This design was run with modified .lib files in place of the original ASAP7 PDK's. Gate delays, capacitances and power were changed (see the excerpt below), so these are not the results of the original ASAP7. The PDK's .lef, .gds and wire RC files are unchanged.

## config.mk

```make
export PLATFORM = asap7
export DESIGN_NAME = fetch_ctrl
export DESIGN_NICKNAME = d
export VERILOG_FILES = /design/src/rtl/fetch_pkg.sv /design/src/rtl/fetch_ctrl_pc_next.sv /design/src/rtl/fetch_ctrl.sv
export SDC_FILE = /design/constraint.sdc
export NUM_CORES = 1
export LEC_CHECK = 0
export CAP_MARGIN = 30
export CORE_MARGIN = 2
export CORE_UTILIZATION = 60
export CORNER = TC
export DETAILED_ROUTE_END_ITERATION = 8
export DONT_BUFFER_PORTS = 1
export PLACE_DENSITY_LB_ADDON = 0.2
export SLEW_MARGIN = 20
export SYNTH_ARGS = -nofsm -noshare
export SYNTH_HDL_FRONTEND = slang
export SYNTH_SLANG_ARGS = --single-unit
export TC_NLDM_LIB_FILES = /design/modified/asap7sc7p5t_AO_RVT_TT_nldm_211120.lib /design/modified/asap7sc7p5t_INVBUF_RVT_TT_nldm_220122.lib /design/modified/asap7sc7p5t_OA_RVT_TT_nldm_211120.lib /design/modified/asap7sc7p5t_SIMPLE_RVT_TT_nldm_211120.lib /design/modified/asap7sc7p5t_SEQ_RVT_TT_nldm_220123.lib
export TNS_END_PERCENT = 100
```

## constraint.sdc

```tcl
# times in ps, capacitances in fF
create_clock -name clk -period 620 [get_ports clk]
set_input_delay 31 -clock clk [delete_from_list [all_inputs] [get_ports clk]]
set_output_delay 31 -clock clk [all_outputs]
set_load 1 [all_outputs]
```

## src/rtl/fetch_pkg.sv

```systemverilog
// Shared definitions for the instruction-fetch controller: FSM encoding,
// default widths and the word that stops fetch.
package fetch_pkg;

    localparam int PC_W   = 64;
    localparam int ADDR_W = 9;

    localparam logic [31:0] HALT_WORD = 32'h0000_0000;

    typedef enum logic [1:0] {
        ST_IDLE = 2'd0,
        ST_LOAD = 2'd1,
        ST_RUN  = 2'd2,
        ST_HALT = 2'd3
    } fetch_state_e;

endpackage

```

## src/rtl/fetch_ctrl_pc_next.sv

```systemverilog
// Combinational next-PC selection: branch redirect beats stall, stall beats
// the sequential +4 step. Branch targets are forced to word alignment.
module pc_next #(
    parameter int PC_W = 64
) (
    input  logic [PC_W-1:0] pc_i,
    input  logic            stall_i,
    input  logic            br_taken_i,
    input  logic [PC_W-1:0] br_target_i,
    output logic [PC_W-1:0] pc_next_o
);

    localparam logic [PC_W-1:0] PC_STEP    = PC_W'(4);
    localparam logic [PC_W-1:0] ALIGN_MASK = ~PC_W'(3);

    always_comb begin
        pc_next_o = pc_i + PC_STEP;
        if (br_taken_i) begin
            pc_next_o = br_target_i & ALIGN_MASK;
        end else if (stall_i) begin
            pc_next_o = pc_i;
        end
    end

endmodule

```

## src/rtl/fetch_ctrl.sv

```systemverilog
// Instruction-fetch controller: owns the single instruction-memory port,
// sequencing PC fetch in RUN and handing the port to the loader in LOAD.
module fetch_ctrl #(
    parameter int              PC_W     = fetch_pkg::PC_W,
    parameter int              ADDR_W   = fetch_pkg::ADDR_W,
    parameter logic [PC_W-1:0] RESET_PC = '0
) (
    input  logic              clk,
    input  logic              rst,
    input  logic              load_req,
    input  logic              load_valid,
    input  logic [ADDR_W-1:0] load_addr,
    input  logic [31:0]       load_data,
    output logic              load_ready,
    input  logic              stall,
    input  logic              br_taken,
    input  logic [PC_W-1:0]   br_target,
    input  logic [31:0]       im_rdata,
    output logic [ADDR_W-1:0] im_addr,
    output logic              im_we,
    output logic [31:0]       im_wdata,
    output logic [PC_W-1:0]   pc,
    output logic [31:0]       instr,
    output logic              if_valid,
    output logic              halted
);

    import fetch_pkg::*;

    fetch_state_e      state_q, state_d;
    logic [PC_W-1:0]   pc_q, pc_d;
    logic [PC_W-1:0]   pc_seq;
    logic [ADDR_W-1:0] pc_word;

    // Only the low word-address bits reach memory, so fetch wraps every 2 KiB
    // while the architectural PC keeps counting.
    assign pc_word = pc_q[ADDR_W+1:2];

    pc_next #(
        .PC_W(PC_W)
    ) u_pc_next (
        .pc_i       (pc_q),
        .stall_i    (stall),
        .br_taken_i (br_taken),
        .br_target_i(br_target),
        .pc_next_o  (pc_seq)
    );

    always_ff @(posedge clk) begin
        if (rst) begin
            state_q <= ST_IDLE;
            pc_q    <= RESET_PC;
        end else begin
            state_q <= state_d;
            pc_q    <= pc_d;
        end
    end

    always_comb begin
        state_d    = state_q;
        pc_d       = pc_q;
        im_addr    = '0;
        im_we      = 1'b0;
        im_wdata   = '0;
        load_ready = 1'b0;
        if_valid   = 1'b0;
        halted     = 1'b0;
        case (state_q)
            ST_IDLE: begin
                state_d = load_req ? ST_LOAD : ST_RUN;
            end
            ST_LOAD: begin
                load_ready = 1'b1;
                im_addr    = load_addr;
                im_wdata   = load_data;
                im_we      = load_valid;
                if (!load_req) begin
                    state_d = ST_RUN;
                    pc_d    = RESET_PC;
                end
            end
            ST_RUN: begin
                im_addr = pc_word;
                // A pending loader request freezes the PC and withdraws the fetch.
                if (load_req) begin
                    state_d = ST_LOAD;
                end else begin
                    if_valid = 1'b1;
                    pc_d     = pc_seq;
                    if (im_rdata == HALT_WORD && !br_taken) begin
                        state_d = ST_HALT;
                        pc_d    = pc_q;
                    end
                end
            end
            ST_HALT: begin
                halted  = 1'b1;
                im_addr = pc_word;
                if (load_req) begin
                    state_d = ST_LOAD;
                end
            end
            default: begin
                state_d = ST_IDLE;
            end
        endcase
    end

    assign pc    = pc_q;
    assign instr = im_rdata;

endmodule
```

## asap7_excerpts/config.mk

```make
# Some lines of asap7/config.mk
# The design's config.mk overrides what is set with ?=.
export DONT_USE_CELLS          = *x1p*_ASAP7* *xp*_ASAP7*
export DONT_USE_CELLS          += SDF* ICG*
export PLACE_DENSITY ?= 0.60
export MIN_ROUTING_LAYER       ?= M2
export MIN_CLK_ROUTING_LAYER   ?= M4
export MAX_ROUTING_LAYER       ?= M7
```

## asap7_excerpts/tech.lef

```lef
# Some lines of asap7/lef/asap7_tech_1x_201209.lef
LAYER M1
  TYPE ROUTING ;
  DIRECTION VERTICAL ;
  PITCH 0.036 ;
  WIDTH 0.018 ;
END M1
LAYER M2
  TYPE ROUTING ;
  DIRECTION HORIZONTAL ;
  WIDTH 0.018 ;
  PITCH 0.045 0.036 ;
END M2
LAYER M3
  TYPE ROUTING ;
  DIRECTION VERTICAL ;
  PITCH 0.036 ;
  WIDTH 0.018 ;
END M3
LAYER M4
  TYPE ROUTING ;
  DIRECTION HORIZONTAL ;
  PITCH 0.048 ;
  WIDTH 0.024 ;
END M4
LAYER M5
  TYPE ROUTING ;
  DIRECTION VERTICAL ;
  PITCH 0.048 ;
  WIDTH 0.024 ;
END M5
LAYER M6
  TYPE ROUTING ;
  DIRECTION HORIZONTAL ;
  PITCH 0.064 ;
  WIDTH 0.032 ;
END M6
LAYER M7
  TYPE ROUTING ;
  DIRECTION VERTICAL ;
  PITCH 0.064 ;
  WIDTH 0.032 ;
  TYPE ROUTING ;
  DIRECTION VERTICAL ;
END M7
# Some lines of asap7/lef/asap7sc7p5t_28_R_1x_220121a.lef
SITE asap7sc7p5t
  CLASS CORE ;
  SIZE 0.054 BY 0.270 ;
END asap7sc7p5t
```

## asap7_excerpts/setRC.tcl

```tcl
# Some lines of asap7/setRC.tcl
# kohm/um and fF/um, for estimates until the routed wires are extracted.
set_layer_rc -layer M2 -resistance 4.62311E-02 -capacitance 1.84542E-01
set_layer_rc -layer M3 -resistance 3.63251E-02 -capacitance 1.53955E-01
set_layer_rc -layer M4 -resistance 2.03083E-02 -capacitance 1.89434E-01
set_layer_rc -layer M5 -resistance 1.93005E-02 -capacitance 1.71593E-01
set_layer_rc -layer M6 -resistance 1.18619E-02 -capacitance 1.76146E-01
set_layer_rc -layer M7 -resistance 1.25311E-02 -capacitance 1.47030E-01
set_wire_rc -signal -resistance 3.23151E-02 -capacitance 1.73323E-01
set_wire_rc -clock -resistance 5.13971E-02 -capacitance 1.44549E-01
```

## asap7_excerpts/modified/cells.lib

```liberty
/* modified .lib: these are not the original PDK's values */
/* Excerpt of the modified library that the flow read. It holds, for a selection of cell families,
   the type with the most instances after synthesis. Some cells of the worst setup path after layout
   are included. Some of that path's arcs have their delay table, with only the index points near
   the path's slews and loads. Of an arc's conditions, only those that set its delay on the path are
   kept. Further tables are examples, with their first few index points only. All files have the
   units and conditions of the first. Other cells, attributes and tables are omitted. */
/* /design/modified/asap7sc7p5t_AO_RVT_TT_nldm_211120.lib (modified) */
library (asap7sc7p5t_AO_RVT_TT_nldm_211120) {
  delay_model : table_lookup;
  capacitive_load_unit (1,ff);
  leakage_power_unit : "1pW";
  time_unit : "1ps";
  voltage_unit : "1V";
  input_threshold_pct_fall : 50;
  input_threshold_pct_rise : 50;
  nom_voltage : 0.7;
  output_threshold_pct_fall : 50;
  output_threshold_pct_rise : 50;
  slew_lower_threshold_pct_fall : 10;
  slew_lower_threshold_pct_rise : 10;
  slew_upper_threshold_pct_fall : 90;
  slew_upper_threshold_pct_rise : 90;
  lu_table_template (delay_template_7x7_x1) {
    variable_1 : input_net_transition;
    variable_2 : total_output_net_capacitance;
  }
  cell (AO21x1_ASAP7_75t_R) {
    area : 0.08748;
    leakage_power () {
      value : 104.346;
    }
    pin (Y) {
      direction : output;
      function : "(A1 * A2) + (B)";
    }
    pin (A1) {
      direction : input;
      capacitance : 0.522663;
    }
    pin (A2) {
      direction : input;
      capacitance : 0.535819;
    }
    pin (B) {
      direction : input;
      capacitance : 0.536493;
    }
  }
  cell (AO221x1_ASAP7_75t_R) {
    area : 0.1458;
    pin (Y) {
      direction : output;
      function : "(A1 * A2) + (B1 * B2) + (C)";
      timing () {
        related_pin : "A1";
        timing_sense : positive_unate;
        timing_type : combinational;
        when : "(A2 * !B1 * !B2 * !C)";
        cell_rise (delay_template_7x7_x1) {
          index_1 ("80, 160, 320");
          index_2 ("0.72, 1.44");
          values ( \
            "78.4172, 84.9336", \
            "100.794, 107.271", \
            "130.892, 138.324" \
          );
        }
      }
    }
    pin (A1) {
      direction : input;
      capacitance : 0.443595;
    }
    pin (A2) {
      direction : input;
      capacitance : 0.41135;
    }
    pin (B1) {
      direction : input;
      capacitance : 0.486766;
    }
    pin (B2) {
      direction : input;
      capacitance : 0.455857;
    }
    pin (C) {
      direction : input;
      capacitance : 0.452759;
    }
  }
}
/* /design/modified/asap7sc7p5t_INVBUF_RVT_TT_nldm_220122.lib (modified) */
library (asap7sc7p5t_INVBUF_RVT_TT_nldm_211120) {
  lu_table_template (delay_template_7x7_x1) {
    variable_1 : input_net_transition;
    variable_2 : total_output_net_capacitance;
  }
  power_lut_template (power_template_7x7_x1) {
    variable_1 : input_transition_time;
    variable_2 : total_output_net_capacitance;
  }
  cell (BUFx2_ASAP7_75t_R) {
    area : 0.0729;
    leakage_power () {
      value : 66.8487;
    }
    pin (Y) {
      direction : output;
      function : "A";
      internal_power () {
        related_pin : "A";
        rise_power (power_template_7x7_x1) {
          index_1 ("5, 10, 20");
          index_2 ("1.44, 2.88");
          values ( \
            "0.132083, 0.138399", \
            "0.129312, 0.135104", \
            "0.123546, 0.127244" \
          );
        }
      }
    }
    pin (A) {
      direction : input;
      capacitance : 0.480851;
    }
  }
  cell (BUFx3_ASAP7_75t_R) {
    area : 0.08748;
    pin (Y) {
      direction : output;
      function : "A";
      timing () {
        related_pin : "A";
        timing_sense : positive_unate;
        timing_type : combinational;
        cell_rise (delay_template_7x7_x1) {
          index_1 ("20, 40");
          index_2 ("23.04, 46.08, 92.16");
          values ( \
            "59.1514, 95.1914, 167.11", \
            "65.5829, 101.451, 173.406" \
          );
        }
      }
    }
    pin (A) {
      direction : input;
      capacitance : 0.566631;
    }
  }
  cell (INVx1_ASAP7_75t_R) {
    area : 0.04374;
    leakage_power () {
      value : 24.0446;
    }
    pin (Y) {
      direction : output;
      function : "!A";
      timing () {
        related_pin : "A";
        timing_sense : negative_unate;
        timing_type : combinational;
        cell_fall (delay_template_7x7_x1) {
          index_1 ("40, 80, 160, 320");
          index_2 ("5.76, 11.52");
          values ( \
            "38.9044, 59.5571", \
            "52.3282, 75.5202", \
            "70.7384, 102.263", \
            "94.7144, 138.393" \
          );
        }
      }
    }
    pin (A) {
      direction : input;
      capacitance : 0.638526;
    }
  }
}
/* /design/modified/asap7sc7p5t_OA_RVT_TT_nldm_211120.lib (modified) */
library (asap7sc7p5t_OA_RVT_TT_nldm_211120) {
  lu_table_template (delay_template_7x7_x1) {
    variable_1 : input_net_transition;
    variable_2 : total_output_net_capacitance;
  }
  cell (OA21x2_ASAP7_75t_R) {
    area : 0.10206;
    leakage_power () {
      value : 74.6852;
    }
    pin (Y) {
      direction : output;
      function : "(A1 * B) + (A2 * B)";
    }
    pin (A1) {
      direction : input;
      capacitance : 0.52695;
    }
    pin (A2) {
      direction : input;
      capacitance : 0.555646;
    }
    pin (B) {
      direction : input;
      capacitance : 0.544021;
    }
  }
  cell (OAI21x1_ASAP7_75t_R) {
    area : 0.11664;
    pin (Y) {
      direction : output;
      function : "(!A1 * !A2) + (!B)";
      timing () {
        related_pin : "B";
        timing_sense : negative_unate;
        timing_type : combinational;
        when : "(!A1 * A2)";
        cell_rise (delay_template_7x7_x1) {
          index_1 ("10, 20, 40");
          index_2 ("5.76, 11.52, 23.04, 46.08");
          values ( \
            "23.7283, 39.0199, 69.2221, 129.302", \
            "28.6965, 43.9792, 74.1119, 134.127", \
            "38.3822, 54.0247, 83.7049, 144.327" \
          );
        }
      }
    }
    pin (A1) {
      direction : input;
      capacitance : 1.05678;
    }
    pin (A2) {
      direction : input;
      capacitance : 0.904872;
    }
    pin (B) {
      direction : input;
      capacitance : 1.18816;
    }
  }
}
/* /design/modified/asap7sc7p5t_SIMPLE_RVT_TT_nldm_211120.lib (modified) */
library (asap7sc7p5t_SIMPLE_RVT_TT_nldm_211120) {
  lu_table_template (delay_template_7x7_x1) {
    variable_1 : input_net_transition;
    variable_2 : total_output_net_capacitance;
  }
  power_lut_template (power_template_7x7_x1) {
    variable_1 : input_transition_time;
    variable_2 : total_output_net_capacitance;
  }
  cell (AND3x1_ASAP7_75t_R) {
    area : 0.08748;
    leakage_power () {
      value : 78.5928;
    }
    pin (Y) {
      direction : output;
      function : "(A * B * C)";
    }
    pin (A) {
      direction : input;
      capacitance : 0.55437;
    }
    pin (B) {
      direction : input;
      capacitance : 0.519834;
    }
    pin (C) {
      direction : input;
      capacitance : 0.519153;
    }
  }
  cell (AND4x1_ASAP7_75t_R) {
    area : 0.10206;
    pin (Y) {
      direction : output;
      function : "(A * B * C * D)";
      timing () {
        related_pin : "D";
        timing_sense : positive_unate;
        timing_type : combinational;
        cell_rise (delay_template_7x7_x1) {
          index_1 ("80, 160, 320");
          index_2 ("11.52, 23.04, 46.08");
          values ( \
            "143.347, 219.478, 371.117", \
            "154.076, 230.744, 382.455", \
            "169.844, 246.474, 398.878" \
          );
        }
      }
    }
    pin (A) {
      direction : input;
      capacitance : 0.558943;
    }
    pin (B) {
      direction : input;
      capacitance : 0.51937;
    }
    pin (C) {
      direction : input;
      capacitance : 0.516346;
    }
    pin (D) {
      direction : input;
      capacitance : 0.533712;
    }
  }
  cell (NAND2x1_ASAP7_75t_R) {
    area : 0.08748;
    leakage_power () {
      value : 41.056;
    }
    pin (Y) {
      direction : output;
      function : "(!A) + (!B)";
      timing () {
        related_pin : "A";
        timing_sense : negative_unate;
        timing_type : combinational;
        cell_rise (delay_template_7x7_x1) {
          index_1 ("5, 10, 20");
          index_2 ("0.72, 1.44, 2.88");
          values ( \
            "16.7071, 21.4795, 30.7877", \
            "19.4689, 24.3979, 33.6751", \
            "25.3586, 30.1947, 39.5868" \
          );
        }
      }
    }
    pin (A) {
      direction : input;
      capacitance : 1.13871;
    }
    pin (B) {
      direction : input;
      capacitance : 1.13888;
    }
  }
  cell (NOR2x1_ASAP7_75t_R) {
    area : 0.08748;
    leakage_power () {
      value : 59.9058;
    }
    pin (Y) {
      direction : output;
      function : "(!A * !B)";
      timing () {
        related_pin : "A";
        timing_sense : negative_unate;
        timing_type : combinational;
        cell_rise (delay_template_7x7_x1) {
          index_1 ("5, 10");
          index_2 ("0.72, 1.44");
          values ( \
            "15.0038, 19.5394", \
            "17.4345, 22.0059" \
          );
        }
      }
    }
    pin (A) {
      direction : input;
      capacitance : 0.961306;
    }
    pin (B) {
      direction : input;
      capacitance : 0.976493;
    }
  }
  cell (OR4x1_ASAP7_75t_R) {
    area : 0.10206;
    leakage_power () {
      value : 71.9498;
    }
    pin (Y) {
      direction : output;
      function : "(A) + (B) + (C) + (D)";
      timing () {
        related_pin : "A";
        timing_sense : positive_unate;
        timing_type : combinational;
        cell_rise (delay_template_7x7_x1) {
          index_1 ("5, 10, 20");
          index_2 ("0.72, 1.44");
          values ( \
            "18.4902, 22.6902", \
            "20.8122, 24.9924", \
            "24.8056, 28.9882" \
          );
        }
      }
      internal_power () {
        related_pin : "D";
        rise_power (power_template_7x7_x1) {
          index_1 ("5, 10");
          index_2 ("0.72, 1.44, 2.88");
          values ( \
            "0.0779181, 0.0811239, 0.083916", \
            "0.0754275, 0.0784803, 0.0814107" \
          );
        }
      }
    }
    pin (A) {
      direction : input;
      capacitance : 0.465016;
    }
    pin (B) {
      direction : input;
      capacitance : 0.430447;
    }
    pin (C) {
      direction : input;
      capacitance : 0.427266;
    }
    pin (D) {
      direction : input;
      capacitance : 0.442441;
    }
  }
  cell (TIELOx1_ASAP7_75t_R) {
    area : 0.04374;
    leakage_power () {
      value : 0.695348;
    }
    pin (L) {
      direction : output;
      function : "0";
    }
  }
  cell (XNOR2x2_ASAP7_75t_R) {
    area : 0.16038;
    leakage_power () {
      value : 120.634;
    }
    pin (Y) {
      direction : output;
      function : "(A * B) + (!A * !B)";
      timing () {
        related_pin : "A";
        timing_sense : positive_unate;
        timing_type : combinational;
        when : "B";
        cell_rise (delay_template_7x7_x1) {
          index_1 ("5, 10, 20");
          index_2 ("1.44, 2.88");
          values ( \
            "31.9521, 37.3444", \
            "33.6367, 39.0284", \
            "36.917, 42.2908" \
          );
        }
      }
    }
    pin (A) {
      direction : input;
      capacitance : 0.758671;
    }
    pin (B) {
      direction : input;
      capacitance : 0.733471;
    }
  }
}
/* /design/modified/asap7sc7p5t_SEQ_RVT_TT_nldm_220123.lib (modified) */
library (asap7sc7p5t_SEQ_RVT_TT_nldm_220123) {
  lu_table_template (delay_template_7x7) {
    variable_1 : input_net_transition;
    variable_2 : total_output_net_capacitance;
  }
  power_lut_template (passive_power_template_7x1) {
    variable_1 : input_transition_time;
  }
  cell (DFFHQNx1_ASAP7_75t_R) {
    area : 0.2916;
    leakage_power () {
      value : 176.897;
    }
    pin (QN) {
      direction : output;
      function : "IQN";
      timing () {
        related_pin : "CLK";
        timing_sense : non_unate;
        timing_type : rising_edge;
        cell_rise (delay_template_7x7) {
          index_1 ("20, 40, 80");
          index_2 ("0.72, 1.44");
          values ( \
            "52.3883, 57.3169", \
            "57.8431, 62.7739", \
            "65.3646, 70.2762" \
          );
        }
      }
    }
    pin (CLK) {
      direction : input;
      capacitance : 0.446252;
      internal_power () {
        when : "(!D * !QN)";
        fall_power (passive_power_template_7x1) {
          index_1 ("5, 10");
          values ( \
            "0.751726, 0.747231" \
          );
        }
      }
    }
    pin (D) {
      direction : input;
      capacitance : 0.525293;
    }
    ff (IQN,IQNN) {
      clocked_on : "CLK";
      next_state : "!D";
    }
  }
}
```

The following results are with the modified .lib, not the original.
# Yosys cells after proc, flatten, opt, wreduce, memory -nomap -nowiden
# Cells that the tools add are included.
dict set report word_totals {
  reg_bits 66
  input_bits 143
  output_inout_bits 141
  wordCells 39
}
dict set report classes {
  n_addsub 1
  eq_ne 9
  mux 19
  n_reduce_logical 8
}
# op n
set op_table {}
lappend op_table {{$mux 64} 5}
lappend op_table {{$pmux 64 s2} 1}
lappend op_table {{$add 64x3->64 const B} 1}
lappend op_table {{$logic_not 32->1} 1}
lappend op_table {{$mux 32} 1}
lappend op_table {{$pmux 9 s2} 1}
lappend op_table {{$mux 2} 5}
lappend op_table {{$ne 2x2->1 const B} 4}
lappend op_table {{$pmux 2 s4} 1}
lappend op_table {{$ne 3x3->1 const B} 2}
lappend op_table {{$mux 1} 5}
lappend op_table {{$reduce_and 5->1} 1}
lappend op_table {{$eq 2x2->1 const B} 2}
lappend op_table {{$reduce_and 3->1} 1}
lappend op_table {{$eq 2x1->1 const B} 1}
lappend op_table {{$logic_not 2->1} 1}
lappend op_table {{$reduce_bool 2->1} 1}
lappend op_table {{$reduce_or 2->1} 1}
lappend op_table {{$logic_and 1x1->1} 1}
lappend op_table {{$logic_not 1->1} 1}

# Logic depth before layout (Yosys ltp)
dict set report logic_depth {
  word_depth 6
  ltp_mapped 10
  mapped_depth_nobuf 7
}

# Hierarchy
# A second synthesis with hierarchy kept.
dict set report hier_totals {
  hier_cells 840
  area_unflattened_um2 93.502
}
# module n_inst cells_per_inst area_per_inst_um2 seq_area_each_um2
set modules_own_cells {}
lappend modules_own_cells {fetch_ctrl 1 461 53.144 19.246}
lappend modules_own_cells {pc_next 1 379 40.357 0.000}

# Least setup slack after synthesis
# OpenSTA, ideal clock, no wires.
dict set report synth_timing {
  path_kind {reg2reg}
  from {register state_q[0]}
  to {register pc_q[15], in the netlist pc[15]}
  setup_ps 20.9
  arrival_ps 443.4
  required_time_ps 599.1
  slack_ps 155.7
  path_stages_with_launch 11
  n_path_buf 4
  synth_period_minus_slack_ps 464.3
  path_cell_list {DFFHQNx1 -> INVx1 -> BUFx2 -> OR4x1 -> OA211x2 -> BUFx2 -> NAND2x1 -> BUFx2 -> BUFx2 -> AO32x1 -> AND2x2}
}
dict set report synth_via {
  elab_chain_len 3
  elab_cells_between_ends 9
  cone_classes {eq/ne: 6; mux: 1; reduce/logical: 2}
}
# element line_no
set synth_lines {}
lappend synth_lines {{from (decl)} fetch_ctrl.sv:30} ;# fetch_state_e state_q, state_d;
lappend synth_lines {{from (signal assigned)} fetch_ctrl.sv:54} ;# state_q <= state_d;
lappend synth_lines {{$eq 2x2->1 or $eq 2x1->1 (tied branches)} fetch_ctrl.sv:68} ;# case (state_q)
lappend synth_lines {{$ne 3x3->1 (no line) (tied with other cells)} -}
lappend synth_lines {{$reduce_and 5->1 (no line)} -}
lappend synth_lines {{to (signal assigned)} fetch_ctrl.sv:55} ;# pc_q <= pc_d;
lappend synth_lines {{to (decl)} fetch_ctrl.sv:31} ;# logic [PC_W-1:0] pc_q, pc_d;
# Parallel ways exist; a longest one is shown, timed or not.
# A chain may end at the register's enable or synchronous reset.

# Worst setup path after layout
dict set report layout_timing {
  from {register state_q[1]}
  to {register pc_q[63], in the netlist pc[63]}
}
# Same word-level chain as after synthesis.

# Use of the excerpt's cells after synthesis
# cell_type n total_area_um2
set synth_cell_usage {}
lappend synth_cell_usage {BUFx2 104 7.582}
lappend synth_cell_usage {INVx1 79 3.455}
lappend synth_cell_usage {DFFHQNx1 64 18.662}
lappend synth_cell_usage {AO21x1 56 4.899}
lappend synth_cell_usage {OR4x1 55 5.613}
lappend synth_cell_usage {AND3x1 49 4.287}
lappend synth_cell_usage {OA21x2 28 2.858}
lappend synth_cell_usage {NOR2x1 22 1.925}
lappend synth_cell_usage {NAND2x1 17 1.487}
lappend synth_cell_usage {OAI21x1 10 1.166}
lappend synth_cell_usage {AND4x1 7 0.714}
lappend synth_cell_usage {XNOR2x2 6 0.962}
lappend synth_cell_usage {BUFx3 6 0.525}
lappend synth_cell_usage {AO221x1 3 0.437}
lappend synth_cell_usage {TIELOx1 1 0.044}
lappend synth_cell_usage {{other types (21)} 216 23.882}
lappend synth_cell_usage {total 723 78.499}

# Worst setup path after layout, arc by arc
# With extracted wires. A load is pins plus wire; the timer also models wire resistance, so a delay can differ from the table's value at that load.
dict set report layout_path_start {
  path_kind {reg2reg}
  launch_clk_at_ps 74.4
}
# cell_type arc edges wire_delay_in_ps in_slew_ps output_load_fF cell_delay_ps
set layout_arcs {}
lappend layout_arcs {DFFHQNx1 {CLK to QN} {rise to rise} 0.0 23.0 1.29 57.1}
lappend layout_arcs {BUFx3 {A to Y} {rise to rise} 0.1 23.3 24.94 61.2}
lappend layout_arcs {INVx1 {A to Y} {rise to fall} 1.5 97.0 8.46 67.4}
lappend layout_arcs {AND3x1 {A to Y} {fall to fall} 0.4 87.8 1.85 58.5}
lappend layout_arcs {OAI21x1 {B to Y} {fall to rise} 0.1 29.7 14.13 54.2}
lappend layout_arcs {AND4x1 {D to Y} {rise to rise} 2.1 178.7 13.24 164.3}
lappend layout_arcs {AO221x1 {A1 to Y} {rise to rise} 5.2 217.3 0.69 111.3}
dict set report layout_capture {
  arrival_ps 657.7
  required_time_ps 680.6
  slack_ps 22.9
}

The following results are with the modified .lib, not the original.
==> flow_metrics.tcl <==
set metrics [dict create \
    status "finished clean" \
    max-cap-violations 0 \
    internal-power_mw 0.205 \
    skew_ps 5.01 \
    ir_drop_v 0.00133 \
    antenna_cells 0 \
    synth.area.top_cells "DFFHQNx1, BUFx2, OR4x1, AO32x1, AO21x1" \
    worstPathMaxFanout 38 \
    insertion_delay_ps 76 \
    numCtsBuffers 9 \
    synth_cell_type_count 36 \
    ys_seq_elements 64 \
    track_usage_pct 12.3 \
    crit_path_start "state_q[1]" \
    gp_congestion 0.627 \
    fmax_mhz 1670 \
    worstMarginPinSlew_ps 218 \
    num-nets-final 796 \
    rsz0062_at_grt "false" \
    dieArea_um2 238 \
    maxSlewViolCount 0 \
    die_width_um 15.4 \
    layout_min_cycle_time_ps 597 \
    cts_max_level 3 \
    grt_first_pass_wirelength_um 3730 \
    yosys_warnings 1 \
    most-common-layout-cells "INVx1, DFFHQNx1, AO21x1" \
    critPathArrivalTime_ps 658 \
    fin_crit_sh_pct 96.3 \
    clockBufferDepth 2 \
    r2r.worst_path.cells 6 \
    ant_nets 0 \
    p_sw_mw 0.0671 \
    swShare_pct 24.6 \
    hold_class "in -> reg" \
    grt_max_degree 59 \
    vias_per_cell 9.52 \
    finalWirelength_um 2570 \
    busiest_layer "M2" \
    grt_use_m3_pct 22.0 \
    seqPwrFrac_pct 61.6 \
    clockPowerShare_pct 25.7 \
    drtIter0Drc 203 \
    setup_viol 0 \
    synthesis.area_um2 78.5 \
    overflow 0 \
    hold_depth 2 \
    hold_ws_ps 3.49 \
    drive_gt1_share_pct 23.4 \
    crit_required_ps 681 \
    setup_tns_ps 0 \
    r2r-end "pc[63]" \
    rows 41 \
    grt_util_m4_pct 9.02 \
    synth_top_cell_area_share_pct 23.8 \
    cts_resized 0 \
    start_util_pct 62.5 \
    reg2reg_from "state_q[1]" \
    m2_usage_pct 24.6 \
    cts_hold_buffers 22 \
    wl_per_cell_um 3.47 \
    clkTransAtPathRegs_ps 25 \
    cts_setup_buffers 0 \
    cts_root_buffer "BUFx4" \
    combPwrFrac_pct 12.8 \
    critPathCapture "pc[63]" \
    hold_viol 0 \
    ys_seq_area_share_pct 23.8 \
    drtPass1Iterations 4 \
    io_pins 284 \
    drc 0 \
    avgSynthCellArea_um2 0.109 \
    layout_commonest_cell "INVx1" \
    cts.sinks 64 \
    crit_type "reg -> reg" \
    cts_tree "done" \
    r2r_slack_ps 23 \
    port_buffers 0 \
    core_um2 126 \
    maxSlewHeadroom_pct 32.0 \
    grt_pass1_vias 6264 \
    pwr_density_cell_mw_per_mm2 3570 \
    syn_to_final_growth_pct -2.82 \
    end_kind "flop" \
    dp_hpwl_um 2020 \
    leakage_nw 46.9 \
    yosys.area.top_type "DFFHQNx1" \
    die_y_um 15.4 \
    start_kind "flop" \
    syn-instance-count 723 \
    num_vias 7047 \
]
## cells in the mapped netlist
cell / instances
BUFx2: 104
INVx1: 79
DFFHQNx1: 64
AO21x1: 56
OR4x1: 55
AND3x1: 49
AO32x1: 43
OR3x1: 42
OA21x2: 28
OR2x2: 23
NOR2x1: 22
AND2x2: 21
OA211x2: 18
NAND2x1: 17
AOI21x1: 15
OR5x1: 13
AO22x1: 11
OAI21x1: 10
AND4x1: 7
BUFx3: 6
XNOR2x2: 6
AO33x2: 4
AOI211x1: 4
AOI22x1: 4
NOR3x1: 4
AO221x1: 3
BUFx4f: 2
BUFx6f: 2
OA22x2: 2
OAI22x1: 2
OR4x2: 2
AOI221x1: 1
NAND3x1: 1
OA33x2: 1
TIELOx1: 1
XNOR2x1: 1
## cell type report
cell class	instances	area [µm²]
clock buffers	13	1.25
clock inverters	3	0.204
fillers	748	49.3
inverters	79	3.47
multi-input cells	465	47.7
flip-flops and latches	64	18.7
well taps	82	2.39
tie cells	2	0.0875
repair buffers	32	2.51
## through the flow
stage | worst slack, ps | power [mW] | area [µm²] | cells | utilization [%]
floorplan | 156 | 0.209 | 78.5 | 724 | -
global placement | 45.4 | 0.206 | 73.1 | 700 | 58.2
detailed placement | 36.4 | 0.206 | 73.1 | 700 | 58.2
CTS | 32.0 | 0.273 | 76.1 | 738 | 60.7
global route | 8.12 | 0.280 | 76.3 | 740 | 60.8
finish | 22.9 | 0.272 | 76.3 | 740 | 60.8
## flip-flops by register name (all words and copies together) (netlist names)
| name | cells |
|---|---|
| pc | 62 |
| state_q | 2 |
## routing by layer
layer	wire [µm]	part of all wire, %	vias to the layer above
M1	-	-	2450
M5	178	6.9	10
M4	472	18	220
M2	803	31	3599
M3	1100	43	768
M6	6	0.23	0
M7	0	0	-
## worst max-delay path: stages (launching register included)
cell and delay, ps:
DFFHQNx1 57, BUFx3 61, INVx1 67, AND3x1 58, OAI21x1 54, AND4x1 164, AO221x1 111
## worst min path at each step
stage	slack, ps	end	startpoint
after floorplan	33	state_q[1]	load_req
after CTS	0.5	pc[48]	br_target[48]
final	3	pc[3]	br_target[3]
after detailed placement	34	state_q[1]	load_req
after global placement	33	state_q[1]	load_req
after global routing	0.9	pc[3]	br_target[3]
## power groups by stage
| stage | logic, mW | registers [mW] | clock network (mW) |
|---|---|---|---|
| finish | 0.0348 | 0.168 | 0.0699 |
| global route | 0.0366 | 0.168 | 0.0752 |
| CTS | 0.0346 | 0.167 | 0.0705 |
| detailed placement | 0.0319 | 0.174 | 0 |
| global placement | 0.0315 | 0.174 | 0 |
| floorplan | 0.0354 | 0.174 | 0 |
## kinds of logic after synthesis
| kind of cell | synth area share (%) |
|---|---|
| compound gates | 28.6 |
| xor+xnor | 1.45 |
| buf+inv | 15.4 |
| flops | 23.8 |
| other cells | 0.0557 |
| simple gates | 30.7 |
No activity file was read; power rests on OpenSTA's default activity.
